This design was run with a modified .lib file in place of the original IHP SG13G2 PDK's. Gate delays, capacitances and power were changed (see the excerpt below), so these are not the results of the original IHP SG13G2. The PDK's .lef, .gds and wire RC files are unchanged.

## src/rtl/bdu_bit_feeder_pkg.sv

```systemverilog
// ---------------------------------------------------------------------------
// bdu_bit_feeder_pkg
// Shared types and constants for the BDU bit feeder:
//   - array geometry (lanes, coordinate width, dimensions)
//   - BDU_Input: the per-lane bit-serial beat presented to the BDU array
//   - point_t / batch_t: one query point and one {query, refs} batch
//   - feed_state_e: feeder FSM states
//   - coord_bit(): selects one bit of one coordinate of a point
// ---------------------------------------------------------------------------
package bdu_bit_feeder_pkg;

    localparam int NUM_BDU = 8;           // lanes, one reference point each
    localparam int B       = 16;          // coordinate width
    localparam int DIMS    = 3;           // coordinates per point
    localparam int BW      = $clog2(B);   // bit-index width
    localparam int PW      = DIMS * B;    // packed point width
    localparam int RW      = NUM_BDU * PW;
    localparam int ID_W    = 16;

    localparam logic [1:0]    DIM_X    = 2'd0;
    localparam logic [1:0]    DIM_Y    = 2'd1;
    localparam logic [1:0]    DIM_Z    = 2'd2;
    localparam logic [1:0]    DIM_LAST = DIM_Z;
    localparam logic [BW-1:0] BIT_TOP  = BW'(B - 1);

    // Point layout is {z, y, x}: x occupies the low B bits.
    typedef logic [PW-1:0] point_t;
    typedef logic [RW-1:0] ref_batch_t;

    typedef struct packed {
        point_t     query;
        ref_batch_t refs;   // lane i at [i*PW +: PW]
    } batch_t;

    typedef struct packed {
        logic          valid;
        logic          q_bit;
        logic          r_bit;
        logic [1:0]    code;
        logic [BW-1:0] b;
    } BDU_Input;

    typedef enum logic [1:0] {
        ST_IDLE   = 2'd0,
        ST_STREAM = 2'd1,
        ST_DRAIN  = 2'd2
    } feed_state_e;

    function automatic logic coord_bit(input point_t p, input logic [1:0] code,
                                       input logic [BW-1:0] b);
        logic [B-1:0] c;
        case (code)
            DIM_Y:   c = p[B +: B];
            DIM_Z:   c = p[2*B +: B];
            default: c = p[0 +: B];
        endcase
        return c[b];
    endfunction

    // Builds one lane's beat; everything is zero outside streaming so the
    // array sees clean idle values.
    function automatic BDU_Input make_lane(input logic streaming, input logic masked,
                                           input point_t q, input point_t r,
                                           input logic [1:0] code, input logic [BW-1:0] b);
        BDU_Input l;
        l = '0;
        if (streaming) begin
            l.valid = !masked;
            l.q_bit = coord_bit(q, code, b);
            l.r_bit = coord_bit(r, code, b);
            l.code  = code;
            l.b     = b;
        end
        return l;
    endfunction

endpackage

```

## src/rtl/bdu_bit_feeder_if.sv

```systemverilog
// ---------------------------------------------------------------------------
// bdu_bit_feeder_if
// Bundles the feeder's load handshake and its array-facing signals.
//   master : upstream loader / BDU array side (drives loads, term_mask, shift)
//   slave  : the feeder (drives ld_ready, bdu_inputs, batch_id, batch_start)
// Signals:
//   ld_valid/ld_ready  load handshake, fires on ld_valid && ld_ready
//   ld_query, ld_refs  query point {z,y,x} and per-lane reference points
//   term_mask, shift   per-lane terminate and batch retire from the array
//   bdu_inputs         per-lane beat; batch_id / batch_start batch tracking
// ---------------------------------------------------------------------------
interface bdu_bit_feeder_if;
    import bdu_bit_feeder_pkg::*;

    logic                       ld_valid;
    logic                       ld_ready;
    point_t                     ld_query;
    ref_batch_t                 ld_refs;
    logic [NUM_BDU-1:0]         term_mask;
    logic                       shift;
    BDU_Input [NUM_BDU-1:0]     bdu_inputs;
    logic [ID_W-1:0]            batch_id;
    logic                       batch_start;

    modport master (
        output ld_valid, ld_query, ld_refs, term_mask, shift,
        input  ld_ready, bdu_inputs, batch_id, batch_start
    );

    modport slave (
        input  ld_valid, ld_query, ld_refs, term_mask, shift,
        output ld_ready, bdu_inputs, batch_id, batch_start
    );

endinterface

```

## src/rtl/bdu_bit_feeder_buf.sv

```systemverilog
// ---------------------------------------------------------------------------
// bdu_batch_buf
// ACTIVE/SHADOW batch storage for the feeder.
//   clk, rst_n       clock, asynchronous active-low reset
//   load_en_i        accepted load (caller guarantees shadow is free)
//   load_data_i      {query, refs} of the load
//   retire_i         active batch finished; promote shadow (or a same-cycle
//                    load when the shadow is empty)
//   active_o         current active batch contents
//   active_full_o    active batch present
//   shadow_full_o    shadow holds a pending batch
// A load lands in ACTIVE when ACTIVE is empty, otherwise in SHADOW.
// ---------------------------------------------------------------------------
module bdu_batch_buf
    import bdu_bit_feeder_pkg::*;
(
    input  logic   clk,
    input  logic   rst_n,
    input  logic   load_en_i,
    input  batch_t load_data_i,
    input  logic   retire_i,
    output batch_t active_o,
    output logic   active_full_o,
    output logic   shadow_full_o
);

    batch_t active_q, active_d;
    batch_t shadow_q, shadow_d;
    logic   active_full_q, active_full_d;
    logic   shadow_full_q, shadow_full_d;

    always_comb begin
        active_d      = active_q;
        shadow_d      = shadow_q;
        active_full_d = active_full_q;
        shadow_full_d = shadow_full_q;
        if (retire_i) begin
            if (shadow_full_q) begin
                active_d      = shadow_q;
                active_full_d = 1'b1;
                shadow_full_d = 1'b0;
            end else if (load_en_i) begin
                // Load passes through the (empty) shadow straight into ACTIVE.
                active_d      = load_data_i;
                active_full_d = 1'b1;
            end else begin
                active_full_d = 1'b0;
            end
        end else if (load_en_i) begin
            if (!active_full_q) begin
                active_d      = load_data_i;
                active_full_d = 1'b1;
            end else begin
                shadow_d      = load_data_i;
                shadow_full_d = 1'b1;
            end
        end
    end

    always_ff @(posedge clk or negedge rst_n) begin
        if (!rst_n) begin
            active_q      <= '0;
            shadow_q      <= '0;
            active_full_q <= 1'b0;
            shadow_full_q <= 1'b0;
        end else begin
            active_q      <= active_d;
            shadow_q      <= shadow_d;
            active_full_q <= active_full_d;
            shadow_full_q <= shadow_full_d;
        end
    end

    assign active_o      = active_q;
    assign active_full_o = active_full_q;
    assign shadow_full_o = shadow_full_q;

endmodule

```

## src/rtl/bdu_bit_feeder.sv

```systemverilog
// ---------------------------------------------------------------------------
// bdu_bit_feeder
// Streams one query point and NUM_BDU reference points bit-serially to the
// BDU array, MSB first with dimensions interleaved (x,y,z of bit B-1, then
// x,y,z of bit B-2, ...). A second batch can wait in a shadow buffer; the
// array's shift retires the active batch and swaps the shadow in without a
// bubble.
// Ports:
//   clk   clock
//   rst   asynchronous active-low reset
//   fb    bdu_bit_feeder_if.slave: load handshake, term_mask/shift in,
//         bdu_inputs/batch_id/batch_start out
// All outputs are decoded from registered state only, so term_mask and
// shift have no combinational path to bdu_inputs.
// ---------------------------------------------------------------------------
module bdu_bit_feeder
    import bdu_bit_feeder_pkg::*;
(
    input  logic             clk,
    input  logic             rst,
    bdu_bit_feeder_if.slave  fb
);

    feed_state_e        state_q, state_d;
    logic [BW-1:0]      bit_q, bit_d;
    logic [1:0]         dim_q, dim_d;
    logic [NUM_BDU-1:0] sticky_q, sticky_d;
    logic [ID_W-1:0]    batch_id_q, batch_id_d;

    batch_t active;
    batch_t load_data;
    logic   active_full;
    logic   shadow_full;
    logic   load_fire;
    logic   retire;
    logic   last_beat;
    logic   streaming;

    assign fb.ld_ready = !shadow_full;
    assign load_fire   = fb.ld_valid && !shadow_full;
    // shift only means something while a batch is active.
    assign retire      = fb.shift && (state_q != ST_IDLE);
    assign load_data   = {fb.ld_query, fb.ld_refs};
    assign last_beat   = (bit_q == '0) && (dim_q == DIM_LAST);

    bdu_batch_buf u_buf (
        .clk           (clk),
        .rst_n         (rst),
        .load_en_i     (load_fire),
        .load_data_i   (load_data),
        .retire_i      (retire),
        .active_o      (active),
        .active_full_o (active_full),
        .shadow_full_o (shadow_full)
    );

    always_comb begin
        state_d    = state_q;
        bit_d      = bit_q;
        dim_d      = dim_q;
        sticky_d   = sticky_q;
        batch_id_d = batch_id_q;
        case (state_q)
            ST_IDLE: begin
                if (load_fire) begin
                    state_d  = ST_STREAM;
                    bit_d    = BIT_TOP;
                    dim_d    = DIM_X;
                    sticky_d = '0;
                end
            end
            ST_STREAM, ST_DRAIN: begin
                if (retire) begin
                    batch_id_d = batch_id_q + 1'b1;
                    // A waiting shadow, or a load arriving with the shift,
                    // becomes the next batch starting at beat 0 next cycle.
                    if (shadow_full || load_fire) begin
                        state_d  = ST_STREAM;
                        bit_d    = BIT_TOP;
                        dim_d    = DIM_X;
                        sticky_d = '0;
                    end else begin
                        state_d  = ST_IDLE;
                    end
                end else if (state_q == ST_STREAM) begin
                    sticky_d = sticky_q | fb.term_mask;
                    if (last_beat) begin
                        state_d = ST_DRAIN;
                    end else if (dim_q == DIM_LAST) begin
                        dim_d = DIM_X;
                        bit_d = bit_q - 1'b1;
                    end else begin
                        dim_d = dim_q + 1'b1;
                    end
                end
            end
            default: state_d = ST_IDLE;
        endcase
    end

    always_ff @(posedge clk or negedge rst) begin
        if (!rst) begin
            state_q    <= ST_IDLE;
            bit_q      <= '0;
            dim_q      <= '0;
            sticky_q   <= '0;
            batch_id_q <= '0;
        end else begin
            state_q    <= state_d;
            bit_q      <= bit_d;
            dim_q      <= dim_d;
            sticky_q   <= sticky_d;
            batch_id_q <= batch_id_d;
        end
    end

    assign streaming      = (state_q == ST_STREAM) && active_full;
    assign fb.batch_start = streaming && (bit_q == BIT_TOP) && (dim_q == DIM_X);
    assign fb.batch_id    = batch_id_q;

    for (genvar gi = 0; gi < NUM_BDU; gi++) begin : g_lane
        assign fb.bdu_inputs[gi] = make_lane(streaming, sticky_q[gi], active.query,
                                             active.refs[gi*PW +: PW], dim_q, bit_q);
    end

endmodule

```

## src/flat_wrapper.sv

```systemverilog
// flat-port wrapper written by rule: the top's interface ports become plain ports
module bdu_bit_feeder_flat import bdu_bit_feeder_pkg::*;
  (clk, rst, fb_ld_valid, fb_ld_query, fb_ld_refs, fb_term_mask, fb_shift, fb_ld_ready, fb_bdu_inputs, fb_batch_id, fb_batch_start);
  bdu_bit_feeder_if fb_i ();
  input  logic clk;
  input  logic rst;
  input wire logic [$bits(fb_i.ld_valid)-1:0] fb_ld_valid;
  input wire logic [$bits(fb_i.ld_query)-1:0] fb_ld_query;
  input wire logic [$bits(fb_i.ld_refs)-1:0] fb_ld_refs;
  input wire logic [$bits(fb_i.term_mask)-1:0] fb_term_mask;
  input wire logic [$bits(fb_i.shift)-1:0] fb_shift;
  output wire logic [$bits(fb_i.ld_ready)-1:0] fb_ld_ready;
  output wire logic [$bits(fb_i.bdu_inputs)-1:0] fb_bdu_inputs;
  output wire logic [$bits(fb_i.batch_id)-1:0] fb_batch_id;
  output wire logic [$bits(fb_i.batch_start)-1:0] fb_batch_start;
  assign fb_i.ld_valid = fb_ld_valid;
  assign fb_i.ld_query = fb_ld_query;
  assign fb_i.ld_refs = fb_ld_refs;
  assign fb_i.term_mask = fb_term_mask;
  assign fb_i.shift = fb_shift;
  assign fb_ld_ready = fb_i.ld_ready;
  assign fb_bdu_inputs = fb_i.bdu_inputs;
  assign fb_batch_id = fb_i.batch_id;
  assign fb_batch_start = fb_i.batch_start;
  bdu_bit_feeder u_core (.clk(clk), .rst(rst), .fb(fb_i));
endmodule
```

## config.mk

```make
export PLATFORM = ihp-sg13g2
export DESIGN_NAME = bdu_bit_feeder_flat
export DESIGN_NICKNAME = d
export VERILOG_FILES = /design/src/rtl/bdu_bit_feeder_pkg.sv /design/src/rtl/bdu_bit_feeder_if.sv /design/src/rtl/bdu_bit_feeder_buf.sv /design/src/rtl/bdu_bit_feeder.sv /design/src/flat_wrapper.sv
export SDC_FILE = /design/constraint.sdc
export NUM_CORES = 2
export LEC_CHECK = 0
export ABC_AREA = 1
export BUFFER_PORTS_ARGS = -buffer_cell sg13g2_buf_2
export CORE_MARGIN = 22
export CORE_UTILIZATION = 50
export CTS_CLUSTER_DIAMETER = 150
export DETAILED_ROUTE_END_ITERATION = 6
export GPL_TIMING_DRIVEN = 0
export LIB_FILES = /design/modified/sg13g2_stdcell_typ_1p20V_25C.lib
export PLACE_DENSITY = 0.75
export REMOVE_ABC_BUFFERS = 1
export SYNTH_ARGS = -nofsm -noshare
export SYNTH_HDL_FRONTEND = slang
export SYNTH_SLANG_ARGS = --single-unit
```

## constraint.sdc

```tcl
create_clock -name clk -period 2.4 [get_ports clk]
set_clock_uncertainty 0.1 [all_clocks]
set_input_delay 0.12 -clock clk [delete_from_list [all_inputs] [get_ports clk]]
set_output_delay 0.12 -clock clk [all_outputs]
set_load 0.01 [all_outputs]
```

## ihp-sg13g2_excerpts/config.mk

```make
# Excerpt of ihp-sg13g2/config.mk
# The design's config.mk overrides what is set with ?=.
export DONT_USE_CELLS += \
sg13g2_lgcp_1 \
sg13g2_sighold \
sg13g2_slgcp_1 \
sg13g2_dfrbp_2
export IO_PLACER_V ?= Metal2
export IO_PLACER_H ?= Metal3
export CORE_MARGIN ?= 17.5
export PLACE_DENSITY ?= 0.65
export MIN_ROUTING_LAYER    ?= Metal2
export MAX_ROUTING_LAYER    ?= Metal5
```

## ihp-sg13g2_excerpts/tech.lef

```lef
# Excerpt of ihp-sg13g2/lef/sg13g2_tech.lef
LAYER Metal2
  TYPE ROUTING ;
  DIRECTION VERTICAL ;
  PITCH 0.48 ;
  WIDTH 0.20 ;
END Metal2
LAYER Metal3
  TYPE ROUTING ;
  DIRECTION HORIZONTAL ;
  PITCH 0.42 ;
  WIDTH 0.20 ;
END Metal3
LAYER Metal4
  TYPE ROUTING ;
  DIRECTION VERTICAL ;
  PITCH 0.48 ;
  WIDTH 0.20 ;
END Metal4
LAYER Metal5
  TYPE ROUTING ;
  DIRECTION HORIZONTAL ;
  PITCH 0.42 ;
  WIDTH 0.20 ;
END Metal5
# Excerpt of ihp-sg13g2/lef/sg13g2_stdcell.lef
SITE CoreSite
  CLASS CORE ;
  SIZE 0.48 BY 3.78 ;
END CoreSite
```

## ihp-sg13g2_excerpts/setRC.tcl

```tcl
# Excerpt of ihp-sg13g2/setRC.tcl
# kohm/um and pF/um, for estimates until the routed wires are extracted.
set_layer_rc -layer Metal2 -resistance 2.53519E-03 -capacitance 1.69121E-04
set_layer_rc -layer Metal3 -resistance 1.54329E-03 -capacitance 1.82832E-04
set_layer_rc -layer Metal4 -resistance 6.31424E-04 -capacitance 1.66454E-04
set_layer_rc -layer Metal5 -resistance 6.84051E-04 -capacitance 8.57431E-05
set_wire_rc -signal -resistance 2.07259E-03 -capacitance 1.73072E-04
set_wire_rc -clock -resistance 2.48603E-03 -capacitance 1.44812E-04
```

## ihp-sg13g2_excerpts/modified/cells.lib

```liberty
/* modified .lib: these are not the original PDK's values */
/* Excerpt of the modified library that the flow read. It holds, for a selection of cell families,
   the type with the most total area after synthesis. It also covers part of the worst setup path
   after synthesis. Some of that path's arcs have their delay table, with only the index points near
   the path's slews and loads. The other tables are samples, cut to their first index points. Other
   cells, attributes and tables are omitted. */
/* /design/modified/sg13g2_stdcell_typ_1p20V_25C.lib (modified) */
library (sg13g2_stdcell_typ_1p20V_25C) {
  delay_model : table_lookup;
  capacitive_load_unit (1,pf);
  leakage_power_unit : "1pW";
  time_unit : "1ns";
  voltage_unit : "1V";
  nom_voltage : 1.2;
  power_lut_template (POWER_7x7ds1) {
    variable_1 : input_transition_time;
    variable_2 : total_output_net_capacitance;
  }
  lu_table_template (TIMING_DELAY_7x7ds1) {
    variable_1 : input_net_transition;
    variable_2 : total_output_net_capacitance;
  }
  power_lut_template (passive_POWER_7x1ds1) {
    variable_1 : input_transition_time;
  }
  cell (sg13g2_a22oi_1) {
    area : 10.8486;
    cell_leakage_power : 65.2665;
    pin (Y) {
      direction : "output";
      function : "!((A1*A2)+(B1*B2))";
      timing () {
        related_pin : "A1";
        timing_sense : negative_unate;
        timing_type : combinational;
        cell_rise (TIMING_DELAY_7x7ds1) {
          index_1 ("0.0186, 0.0966, 0.174");
          index_2 ("0.001, 0.0234, 0.039");
          values ( \
            "0.0946318, 0.324712, 0.482547", \
            "0.143549, 0.382998, 0.541485", \
            "0.172638, 0.431513, 0.591418" \
          );
        }
      }
    }
    pin (A1) {
      direction : "input";
      capacitance : 0.002576;
    }
    pin (A2) {
      direction : "input";
      capacitance : 0.00256942;
    }
    pin (B1) {
      direction : "input";
      capacitance : 0.00252143;
    }
    pin (B2) {
      direction : "input";
      capacitance : 0.00250277;
    }
  }
  cell (sg13g2_buf_2) {
    area : 9.072;
    cell_leakage_power : 99.8498;
    pin (X) {
      direction : "output";
      function : "A";
    }
    pin (A) {
      direction : "input";
      capacitance : 0.00290738;
    }
  }
  cell (sg13g2_buf_4) {
    area : 14.5152;
    pin (X) {
      direction : "output";
      function : "A";
      timing () {
        related_pin : "A";
        timing_sense : positive_unate;
        timing_type : combinational;
        cell_rise (TIMING_DELAY_7x7ds1) {
          index_1 ("0.0186, 0.0966, 0.174");
          index_2 ("0.001, 0.0936, 0.156");
          values ( \
            "0.0963733, 0.199202, 0.259072", \
            "0.153084, 0.257521, 0.31708", \
            "0.193214, 0.301014, 0.360343" \
          );
        }
      }
    }
    pin (A) {
      direction : "input";
      capacitance : 0.00410939;
    }
  }
  cell (sg13g2_dfrbpq_1) {
    area : 48.9888;
    cell_leakage_power : 479.885;
    pin (Q) {
      direction : "output";
      function : "IQ";
      timing () {
        related_pin : "CLK";
        timing_sense : non_unate;
        timing_type : rising_edge;
        cell_rise (TIMING_DELAY_7x7ds1) {
          index_1 ("0.0186, 0.0966");
          index_2 ("0.001, 0.0234, 0.039");
          values ( \
            "0.257915, 0.365567, 0.437039", \
            "0.319907, 0.428508, 0.500171" \
          );
        }
      }
    }
    pin (CLK) {
      direction : "input";
      capacitance : 0.00276968;
      internal_power () {
        rise_power (passive_POWER_7x1ds1) {
          index_1 ("0.0186, 0.0966");
          values ( \
            "0.0141399, 0.0136454" \
          );
        }
      }
    }
    pin (D) {
      direction : "input";
      capacitance : 0.00141962;
    }
    pin (RESET_B) {
      direction : "input";
      capacitance : 0.00508666;
    }
    ff (IQ,IQN) {
      clear : "RESET_B'";
      clocked_on : "CLK";
      next_state : "D";
    }
  }
  cell (sg13g2_inv_1) {
    area : 5.4432;
    cell_leakage_power : 52.9227;
    pin (Y) {
      direction : "output";
      function : "!(A)";
    }
    pin (A) {
      direction : "input";
      capacitance : 0.00318287;
    }
  }
  cell (sg13g2_inv_2) {
    area : 7.2576;
    pin (Y) {
      direction : "output";
      function : "!(A)";
      timing () {
        related_pin : "A";
        timing_sense : negative_unate;
        timing_type : combinational;
        cell_rise (TIMING_DELAY_7x7ds1) {
          index_1 ("0.0186, 0.0966");
          index_2 ("0.001, 0.0468");
          values ( \
            "0.021637, 0.102006", \
            "0.0407328, 0.153326" \
          );
        }
      }
    }
    pin (A) {
      direction : "input";
      capacitance : 0.00629912;
    }
  }
  cell (sg13g2_mux2_1) {
    area : 18.144;
    cell_leakage_power : 162.584;
    pin (X) {
      direction : "output";
      function : "(!S*A0)+(S*A1)";
      timing () {
        related_pin : "A0";
        timing_sense : positive_unate;
        timing_type : combinational;
        cell_rise (TIMING_DELAY_7x7ds1) {
          index_1 ("0.0186, 0.0966, 0.174");
          index_2 ("0.001, 0.0234, 0.039");
          values ( \
            "0.0824283, 0.156109, 0.202423", \
            "0.119481, 0.193509, 0.239924", \
            "0.144695, 0.219655, 0.266219" \
          );
        }
      }
    }
    pin (A0) {
      direction : "input";
      capacitance : 0.00244688;
    }
    pin (A1) {
      direction : "input";
      capacitance : 0.00253846;
    }
    pin (S) {
      direction : "input";
      capacitance : 0.00444427;
    }
  }
  cell (sg13g2_nand2_1) {
    area : 7.2576;
    cell_leakage_power : 60.1217;
    pin (Y) {
      direction : "output";
      function : "!(A*B)";
      internal_power () {
        related_pin : "B";
        rise_power (POWER_7x7ds1) {
          index_1 ("0.0186, 0.0966");
          index_2 ("0.001, 0.0234, 0.039");
          values ( \
            "0.0017647, 0.00189817, 0.00187584", \
            "0.00162669, 0.00177502, 0.00177972" \
          );
        }
      }
    }
    pin (A) {
      direction : "input";
      capacitance : 0.0024819;
    }
    pin (B) {
      direction : "input";
      capacitance : 0.00256118;
    }
  }
  cell (sg13g2_nand3_1) {
    area : 9.072;
    pin (Y) {
      direction : "output";
      function : "!(A*B*C)";
      timing () {
        related_pin : "A";
        timing_sense : negative_unate;
        timing_type : combinational;
        cell_rise (TIMING_DELAY_7x7ds1) {
          index_1 ("0.0186, 0.0966");
          index_2 ("0.001, 0.0234, 0.039");
          values ( \
            "0.0297176, 0.103689, 0.153846", \
            "0.0571813, 0.153547, 0.205317" \
          );
        }
      }
    }
    pin (A) {
      direction : "input";
      capacitance : 0.0024766;
    }
    pin (B) {
      direction : "input";
      capacitance : 0.00258816;
    }
    pin (C) {
      direction : "input";
      capacitance : 0.00256209;
    }
  }
  cell (sg13g2_nor2_1) {
    area : 7.2576;
    cell_leakage_power : 46.4372;
    pin (Y) {
      direction : "output";
      function : "!(A+B)";
      timing () {
        related_pin : "B";
        timing_sense : negative_unate;
        timing_type : combinational;
        cell_rise (TIMING_DELAY_7x7ds1) {
          index_1 ("0.0186, 0.0966, 0.174");
          index_2 ("0.001, 0.0234");
          values ( \
            "0.0386336, 0.182994", \
            "0.0635669, 0.221475", \
            "0.0770349, 0.257729" \
          );
        }
      }
    }
    pin (A) {
      direction : "input";
      capacitance : 0.00349678;
    }
    pin (B) {
      direction : "input";
      capacitance : 0.00335692;
    }
  }
  cell (sg13g2_o21ai_1) {
    area : 9.072;
    cell_leakage_power : 126.64;
    pin (Y) {
      direction : "output";
      function : "!((A1+A2)*B1)";
      timing () {
        related_pin : "A2";
        timing_sense : negative_unate;
        timing_type : combinational;
        cell_fall (TIMING_DELAY_7x7ds1) {
          index_1 ("0.0186, 0.0966");
          index_2 ("0.001, 0.0234");
          values ( \
            "0.0440411, 0.149714", \
            "0.0700735, 0.18899" \
          );
        }
      }
      internal_power () {
        related_pin : "B1";
        rise_power (POWER_7x7ds1) {
          index_1 ("0.0186, 0.0966, 0.174");
          index_2 ("0.001, 0.0234");
          values ( \
            "0.00262373, 0.00341938", \
            "0.00238613, 0.00305371", \
            "0.00261584, 0.0028296" \
          );
        }
      }
    }
    pin (A1) {
      direction : "input";
      capacitance : 0.00428187;
    }
    pin (A2) {
      direction : "input";
      capacitance : 0.00424256;
    }
    pin (B1) {
      direction : "input";
      capacitance : 0.00407623;
    }
  }
  cell (sg13g2_xnor2_1) {
    area : 14.5152;
    cell_leakage_power : 99.3312;
    pin (Y) {
      direction : "output";
      function : "!(A^B)";
      timing () {
        related_pin : "A";
        timing_sense : non_unate;
        timing_type : combinational;
        cell_rise (TIMING_DELAY_7x7ds1) {
          index_1 ("0.0186, 0.0966");
          index_2 ("0.001, 0.0234");
          values ( \
            "0.08377, 0.287079", \
            "0.126184, 0.336618" \
          );
        }
      }
    }
    pin (A) {
      direction : "input";
      capacitance : 0.00713967;
    }
    pin (B) {
      direction : "input";
      capacitance : 0.00646215;
    }
  }
}
```

(results with the modified .lib)
# Yosys cells after proc, flatten, opt, wreduce, memory -nomap -nowiden
# Cells that the tools add are included.
[totals] elab_cells=143 input_bits=444 regBits=898
[op_classes] addsub=3 n_reduce_logical=33 order_cmp=1 n_bitwise=2 eq_ne=12 n_mux=81
[ops] cell="$mux W432" count=5
[ops] cell="$pmux W16 S2" count=9
[ops] cell="$mux W16" count=9
[ops] cell="$mux W9" count=8
[ops] cell="$bmux W1 S4" count=9
[ops] cell="$mux W8" count=4
[ops] cell="$mux W4" count=6
[ops] cell="$mux W2" count=10
[ops] cell="$mux W1" count=17
[ops] cell="$add A16 B1 Y16 const B" count=1
[ops] cell="$pmux W8 S2" count=1
[ops] cell="$reduce_bool A2 Y1" count=5
[ops] cell="$logic_not A1 Y1" count=9
[ops] cell="$ne A3 B1 Y1 const B" count=3
[ops] cell="$reduce_and A3 Y1" count=3
[ops] cell="$or A8 B8 Y8" count=1
[ops] cell="$pmux W2 S2" count=2
[ops] cell="$pmux W4 S2" count=1
[ops] cell="$logic_and A1 B1 Y1" count=6
[ops] cell="$reduce_and A6 Y1" count=1
[ops] cell="$lt A4 B5 Y1 const B" count=1
[ops] cell="$reduce_and A5 Y1" count=1
[ops] cell="$eq A2 B1 Y1 const B" count=2
[ops] cell="$eq A2 B2 Y1 const B" count=2
[ops] cell="13 further kinds" count=16

# Depth between registers and ports, before layout
[logic_depth] word_depth=6 ltp_mapped=16

# Modules after synthesis
# Synthesis repeated with hierarchy kept, for this count alone.
[unflattened] cells_unflattened=6121 area_unflattened_um2=87778.9
[modules_own_cells] module="bdu_batch_buf" area_per_inst_um2=77884.9 instances=1 cells_per_inst=5104
[modules_own_cells] module="bdu_bit_feeder" area_per_inst_um2=9894.0 instances=1 cells_per_inst=1017

# Worst setup path after synthesis
# OpenSTA, ideal clock, no wires.
[synth_path] path_type="reg2out" start="register u_core.dim_q[0]" end="output port fb_bdu_inputs[16]" stages_incl_launch_ff=16 n_path_buf=5 setup_slack_ps=339 t_arrival_ps=1841 path_cell_list="dfrbpq_1 > inv_1 > nor2_1 > buf_4 > nor2_1 > buf_4 > inv_2 > buf_8 > buf_8 > o21ai_1 > nand2_1 > nor2b_1 > nand3_1 > nand3_1 > nand2_1 > buf_1"
[synth_between] elab_chain_cells=6 word_cells_on_any_way=7 classes_between="2 x eq/ne; 5 x mux"
[synth_lines] item="start, declared" line_no="bdu_bit_feeder.sv:26" rtl="logic [1:0] dim_q, dim_d;"
[synth_lines] item="start signal, assigned" line_no="bdu_bit_feeder.sv:111" rtl="dim_q <= dim_d;"
[synth_lines] item="$eq A2 B2 Y1 / $eq A2 B1 Y1 (equally long branches)" line_no="bdu_bit_feeder_pkg.sv:52" rtl="case (code)"
[synth_lines] item="$pmux W16 S2 (*)" line_no="bdu_bit_feeder_pkg.sv:52"
[synth_lines] item="$mux W16 (*)" line_no="bdu_bit_feeder_pkg.sv:67" rtl="if (streaming) begin"
[synth_lines] item="$bmux W1 S4 (*)" line_no="bdu_bit_feeder_pkg.sv:57" rtl="return c[b];"
[synth_lines] item="$mux W1 (implied by the code) (*)" line_no="bdu_bit_feeder_pkg.sv:57"
[synth_lines] item="$mux W9 (*)" line_no="bdu_bit_feeder_pkg.sv:67"
[synth_lines] item="end, declared" line_no="flat_wrapper.sv:13" rtl="output wire logic [$bits(fb_i.bdu_inputs)-1:0] fb_bdu_inputs;"
# Every way passes the cells marked *; elsewhere a longest branch is shown, timed or not. The select of a mux whose other input is x is not followed.

# Worst setup path after layout
[layout_path] start="register u_core.state_q[1]" end="register u_core.u_buf.shadow_full_q (netlist: u_core.u_buf.shadow_full_o)"
[layout_between] elab_chain_cells=4 word_cells_on_any_way=6 classes_between="1 x mux; 5 x reduce/logical"
[layout_lines] item="start, declared" line_no="bdu_bit_feeder.sv:24" rtl="feed_state_e state_q, state_d;"
[layout_lines] item="start signal, assigned" line_no="bdu_bit_feeder.sv:109" rtl="state_q <= state_d;"
[layout_lines] item="$reduce_bool A2 Y1 (*)" line_no="bdu_bit_feeder.sv:42" rtl="assign retire = fb.shift && (state_q != ST_IDLE);"
[layout_lines] item="$logic_and A1 B1 Y1 (*)" line_no="bdu_bit_feeder.sv:42"
[layout_lines] item="$reduce_bool A2 Y1 (no line)"
[layout_lines] item="$reduce_and A2 Y1 (no line)"
[layout_lines] item="end signal, assigned" line_no="bdu_bit_feeder_buf.sv:70" rtl="shadow_full_q <= shadow_full_d;"
[layout_lines] item="end, declared" line_no="bdu_bit_feeder_buf.sv:30" rtl="logic shadow_full_q, shadow_full_d;"
# Every way passes the cells marked *; elsewhere a longest branch is shown, timed or not.
# A chain may end at the register's enable or synchronous reset.

# Cells and area after synthesis, for the excerpt's cell types
[synth_cells_by_type] cell="dfrbpq_1" count=898 total_area_um2=43991.9
[synth_cells_by_type] cell="o21ai_1" count=1035 total_area_um2=9389.5
[synth_cells_by_type] cell="nand2_1" count=1193 total_area_um2=8658.3
[synth_cells_by_type] cell="mux2_1" count=351 total_area_um2=6368.5
[synth_cells_by_type] cell="inv_1" count=549 total_area_um2=2988.3
[synth_cells_by_type] cell="buf_2" count=227 total_area_um2=2059.3
[synth_cells_by_type] cell="a22oi_1" count=117 total_area_um2=1269.3
[synth_cells_by_type] cell="nor2_1" count=75 total_area_um2=544.3
[synth_cells_by_type] cell="nand3_1" count=47 total_area_um2=426.4
[synth_cells_by_type] cell="buf_4" count=25 total_area_um2=362.9
[synth_cells_by_type] cell="xnor2_1" count=5 total_area_um2=72.6
[synth_cells_by_type] cell="inv_2" count=7 total_area_um2=50.8
[synth_cells_by_type] cell="types not in the excerpt (14)" count=261 total_area_um2=2433.1
[synth_cells_by_type] cell="total" count=4790 total_area_um2=78615.3

# Slew, load and delay along the worst setup path after synthesis
# OpenSTA, ideal clock, no wires.
[synth_launch] path_type="reg2out" launch_clock_arrival_ns=0.0000
[synth_arcs] cell="dfrbpq_1" pins="CLK -> Q" edge_in_out="rise -> rise" input_slew_ns=0.0000 load_cap_pF=0.0099 arc_delay_ns=0.2856
[synth_arcs] cell="inv_1" pins="A -> Y" edge_in_out="rise -> fall" input_slew_ns=0.0844 load_cap_pF=0.0160 arc_delay_ns=0.1043
[synth_arcs] cell="nor2_1" pins="B -> Y" edge_in_out="fall -> rise" input_slew_ns=0.0794 load_cap_pF=0.0043 arc_delay_ns=0.0808
[synth_arcs] cell="buf_4" pins="A -> X" edge_in_out="rise -> rise" input_slew_ns=0.0709 load_cap_pF=0.0274 arc_delay_ns=0.1640
[synth_arcs] cell="nor2_1" pins="B -> Y" edge_in_out="rise -> fall" input_slew_ns=0.0624 load_cap_pF=0.0039 arc_delay_ns=0.0463
[synth_arcs] cell="buf_4" pins="A -> X" edge_in_out="fall -> fall" input_slew_ns=0.0399 load_cap_pF=0.0266 arc_delay_ns=0.1231
[synth_arcs] cell="inv_2" pins="A -> Y" edge_in_out="fall -> rise" input_slew_ns=0.0484 load_cap_pF=0.0185 arc_delay_ns=0.0644
[synth_arcs] cell="buf_8" pins="A -> X" edge_in_out="rise -> rise" input_slew_ns=0.0598 load_cap_pF=0.0562 arc_delay_ns=0.1328
[synth_arcs] cell="buf_8" pins="A -> X" edge_in_out="rise -> rise" input_slew_ns=0.0579 load_cap_pF=0.0448 arc_delay_ns=0.1254
[synth_arcs] cell="o21ai_1" pins="A2 -> Y" edge_in_out="rise -> fall" input_slew_ns=0.0505 load_cap_pF=0.0024 arc_delay_ns=0.0618
[synth_arcs] cell="nand2_1" pins="A -> Y" edge_in_out="fall -> rise" input_slew_ns=0.0539 load_cap_pF=0.0026 arc_delay_ns=0.0436
[synth_arcs] cell="nor2b_1" pins="B_N -> Y" edge_in_out="rise -> rise" input_slew_ns=0.0515 load_cap_pF=0.0025 arc_delay_ns=0.1034
[synth_arcs] cell="nand3_1" pins="A -> Y" edge_in_out="rise -> fall" input_slew_ns=0.0487 load_cap_pF=0.0024 arc_delay_ns=0.0729
[synth_arcs] cell="nand3_1" pins="A -> Y" edge_in_out="fall -> rise" input_slew_ns=0.0749 load_cap_pF=0.0025 arc_delay_ns=0.0557
[synth_arcs] cell="nand2_1" pins="A -> Y" edge_in_out="rise -> fall" input_slew_ns=0.0736 load_cap_pF=0.0274 arc_delay_ns=0.1968
[synth_arcs] cell="buf_1" pins="A -> X" edge_in_out="fall -> fall" input_slew_ns=0.1918 load_cap_pF=0.0100 arc_delay_ns=0.1796
[synth_capture] t_arrival_ns=1.8406 required_time_ns=2.1800 setup_slack_ns=0.3394

(results with the modified .lib)
==> flow_summary.yaml <==
sta:
  setup_viol: 779
  finalWorstSetupSlack_ns: -1.15
  post-route-period-util_pct: 148
  fin_crit_ns: 3.55
  slew_viol_final: 0
  fmax_ghz: 0.281
  slew_headroom_pct: 78.5
  rsz0062_at_grt: "true"
  worst-slew-pin-transition_ns: 0.538
  final_hold_viol_count: 0
  drv_fanout: 1
critical_path:
  worst-setup-path-type: "flip-flop to flip-flop"
  max_stage_delay_ns: 0.34
  timing.rr.end: "u_core.u_buf.shadow_full_o"
  end_kind: "flip-flop"
  r2r_slack_ns: -1.15
  critPathMaxFanout: 4
  r2r_cells: 25
  worst-path-buf-inv: 22
  arrival_ns: 3.73
  cp-endpoint: "u_core.u_buf.shadow_full_o"
  crit-reg2reg-launch: "u_core.state_q[1]"
  cp-start-kind: "flip-flop"
  startpoint: "u_core.state_q[1]"
  critPathSlowestCell: "dfrbpq_2"
  crit_required_ns: 2.58
  cpMostUsedCell: "buf_1"
  crit_cells: 25
  crit_family: "buffers and inverters"
drt:
  vias_per_cell: 6.79
  first_pass_iters: 7
  drc_errors: 0
  routedWlPerCell_um: 37.1
  drt_iter0_markers: 3879
  drt_wl_total_mm: 235
  antenna_left: 0
  route.vias.total: 43000
floorplan:
  io_pins: 534
  tap_cells: 0
  rows: 104
  dieWidth_um: 441
  die_area_um2: 194000
  initial_core_util_pct: 50.5
  die_h_um: 441
  core_um2: 156000
clock_network:
  htreeDepth: 5
  cts.clk_slew.worst_paths_ns: 0.04
  clk_latency_ns: 0.61
  cts_tree: "done"
  numCtsBuffers: 162
  cts_root_buf: "buf_16"
  cts.path.max_buffers: 4
  cts_sinks: 898
grt:
  overflow: 0
  grt_pass1_wl_mm: 324
  grtUsageTotal_pct: 14.4
  antenna_found_initial: 2
  grt_pass1_vias: 40300
  grt_max_degree: 17
final_layout:
  nFillCells: 6315
  drive_gt1_share_pct: 17.2
  final_core_util_pct: 68.3
  n_antenna_cell: 0
  nNetsFinal: 6766
  area_delta_synth_final_pct: 35.2
yosys:
  synth_top_area_cell: "dfrbpq_1"
  synth_top_cells_by_area: "dfrbpq_1, o21ai_1, nand2_1"
  synthesis.area_um2: 78600
  syn_avg_cell_area_um2: 16.4
  synthTopCellsByCount: "nand2_1, o21ai_1, dfrbpq_1"
  yosysMostFrequentCell: "nand2_1"
  ys.warnings.count: 1
  synthDistinctLibCells: 26
  ys_seq_area_share_pct: 56.0
  ys.flop_type: "dfrbpq_1"
  ys_ff_latch: 898
  synth.top_cell.area_share_pct: 56.0
  synthCells: 4790
run_status:
  outcome: "finished, violations left"
  violations: "fanout limit, setup timing"
job:
  maxCapViolCount: 0
power:
  vdd_drop_max_mv: 24.8
  p_per_area_nw_per_um2: 841
  total_leakage_power_uw: 2.58
  finalPower_uw: 89400
worst_hold_path:
  hp-class: "input pin to flip-flop"
placement:
  place_congestion: 0.569
  io_buffers: 533
  hpwlAfterDp_mm: 152
layer usage:
layer	up-vias	wire (um)	track usage [%]
Metal1	19400	-	-
Metal2	20700	117000	36.7
Metal3	2836	93500	20.9
Metal4	53	24400	1.68
Metal5	-	360	0
state kept, by name, indices dropped and copies added (netlist names):
register / count
u_core.bit_q: 4
u_core.dim_q: 2
u_core.fb.batch_id: 16
u_core.state_q: 2
u_core.sticky_q: 8
u_core.u_buf.active_full_o: 1
u_core.u_buf.active_o: 432
u_core.u_buf.shadow_full_o: 1
u_core.u_buf.shadow_q: 432
worst reg2reg max path: cells and delay by family (launching register included):
| kind | cells | stage delay [ns] |
|---|---|---|
| buf+inv | 22 | 2.29 |
| flops | 1 | 0.34 |
| compound gates | 1 | 0.26 |
| simple gates | 2 | 0.23 |
cells by family after synthesis:
family	synth area share (%)
compound gates	14.3
xor+xnor	0.148
buf+inv	8.29
flops	56.0
mux	8.10
simple gates	13.2
area by class of cell:
class                   count  area, um2  share of cell area, %
flip-flops and latches    898      44000                   41.4
clock buffers             178       8070                   7.60
multi-input cells        2959      28400                   26.7
inverters                 556       3120                   2.94
repair buffers           1745      22700                   21.4
per-stage QoR:
step,cells,worst slack [ns],TNS [ns],hold slack (ns),area (um2)
after global placement,4946,-122.87,-,0.257,80000
after global routing,6336,-1.27,-345.20,0.000872,106000
after floorplan,4413,-67.24,-,0.161,75100
after detailed placement,5617,-3.72,-1268.00,0.262,84800
final,6336,-1.15,-271.93,0.173,106000
after CTS,6261,-1.08,-340.82,0.0579,102000
report_power, final:
group	switching, uW	internal (uW)
combinational	12000	15000
clock	5370	16300
sequential	1960	38700
total	19300	70000
timing repair:
action | in CTS | in global routing
endpoints found under the hold margin | 883 | 1
setup endpoints to repair | 936 | 898
pin swaps | 15 | 33
gates resized for setup | 389 | 385
gates cloned | 0 | 0
setup buffers | 28 | 78
hold buffers | 443 | 1
placed cells by master (no fill, tap or decap):
| cell type | synthesis | routed |
|---|---|---|
| nor3_1 | 11 | 8 |
| a21o_1 | 2 | 2 |
| inv_8 | 0 | 1 |
| nor2b_2 | 0 | 2 |
| nand3b_1 | 4 | 4 |
| xor2_1 | 3 | 3 |
| nor2b_1 | 10 | 8 |
| dfrbpq_2 | 0 | 7 |
| xnor2_1 | 5 | 5 |
| nand2_2 | 1 | 34 |
| inv_4 | 0 | 3 |
| nand2_1 | 1193 | 1160 |
| a221oi_1 | 1 | 1 |
| nand3_1 | 47 | 47 |
| a21oi_2 | 0 | 12 |
| buf_4 | 25 | 63 |
| inv_2 | 7 | 6 |
| nor2_2 | 3 | 13 |
| a22oi_1 | 117 | 117 |
| inv_1 | 549 | 544 |
| nand2b_1 | 6 | 6 |
| mux2_1 | 351 | 351 |
| dfrbpq_1 | 898 | 891 |
| o21ai_1 | 1035 | 1035 |
| a21oi_1 | 58 | 46 |
| buf_2 | 227 | 592 |
| inv_16 | 0 | 2 |
| buf_8 | 9 | 87 |
| dlygate4sd3_1 | 0 | 444 |
| nor2_1 | 75 | 65 |
| buf_16 | 0 | 258 |
| nor3_2 | 5 | 8 |
| nand4_1 | 32 | 32 |
| buf_1 | 116 | 479 |
worst min path at each step:
stage | from | end | slack, ns | cells after the start
after floorplan | fb_ld_refs[0] | u_core.u_buf.shadow_q[0] | 0.16 | 2
after global placement | fb_ld_refs[36] | u_core.u_buf.shadow_q[36] | 0.26 | 3
after detailed placement | fb_ld_refs[2] | u_core.u_buf.shadow_q[2] | 0.26 | 3
after CTS | fb_ld_refs[3] | u_core.u_buf.shadow_q[3] | 0.06 | 4
after global routing | fb_ld_refs[45] | u_core.u_buf.shadow_q[45] | 0.0009 | 4
final | fb_ld_refs[45] | u_core.u_buf.shadow_q[45] | 0.17 | 4
Power figures use the tool's default switching activity.
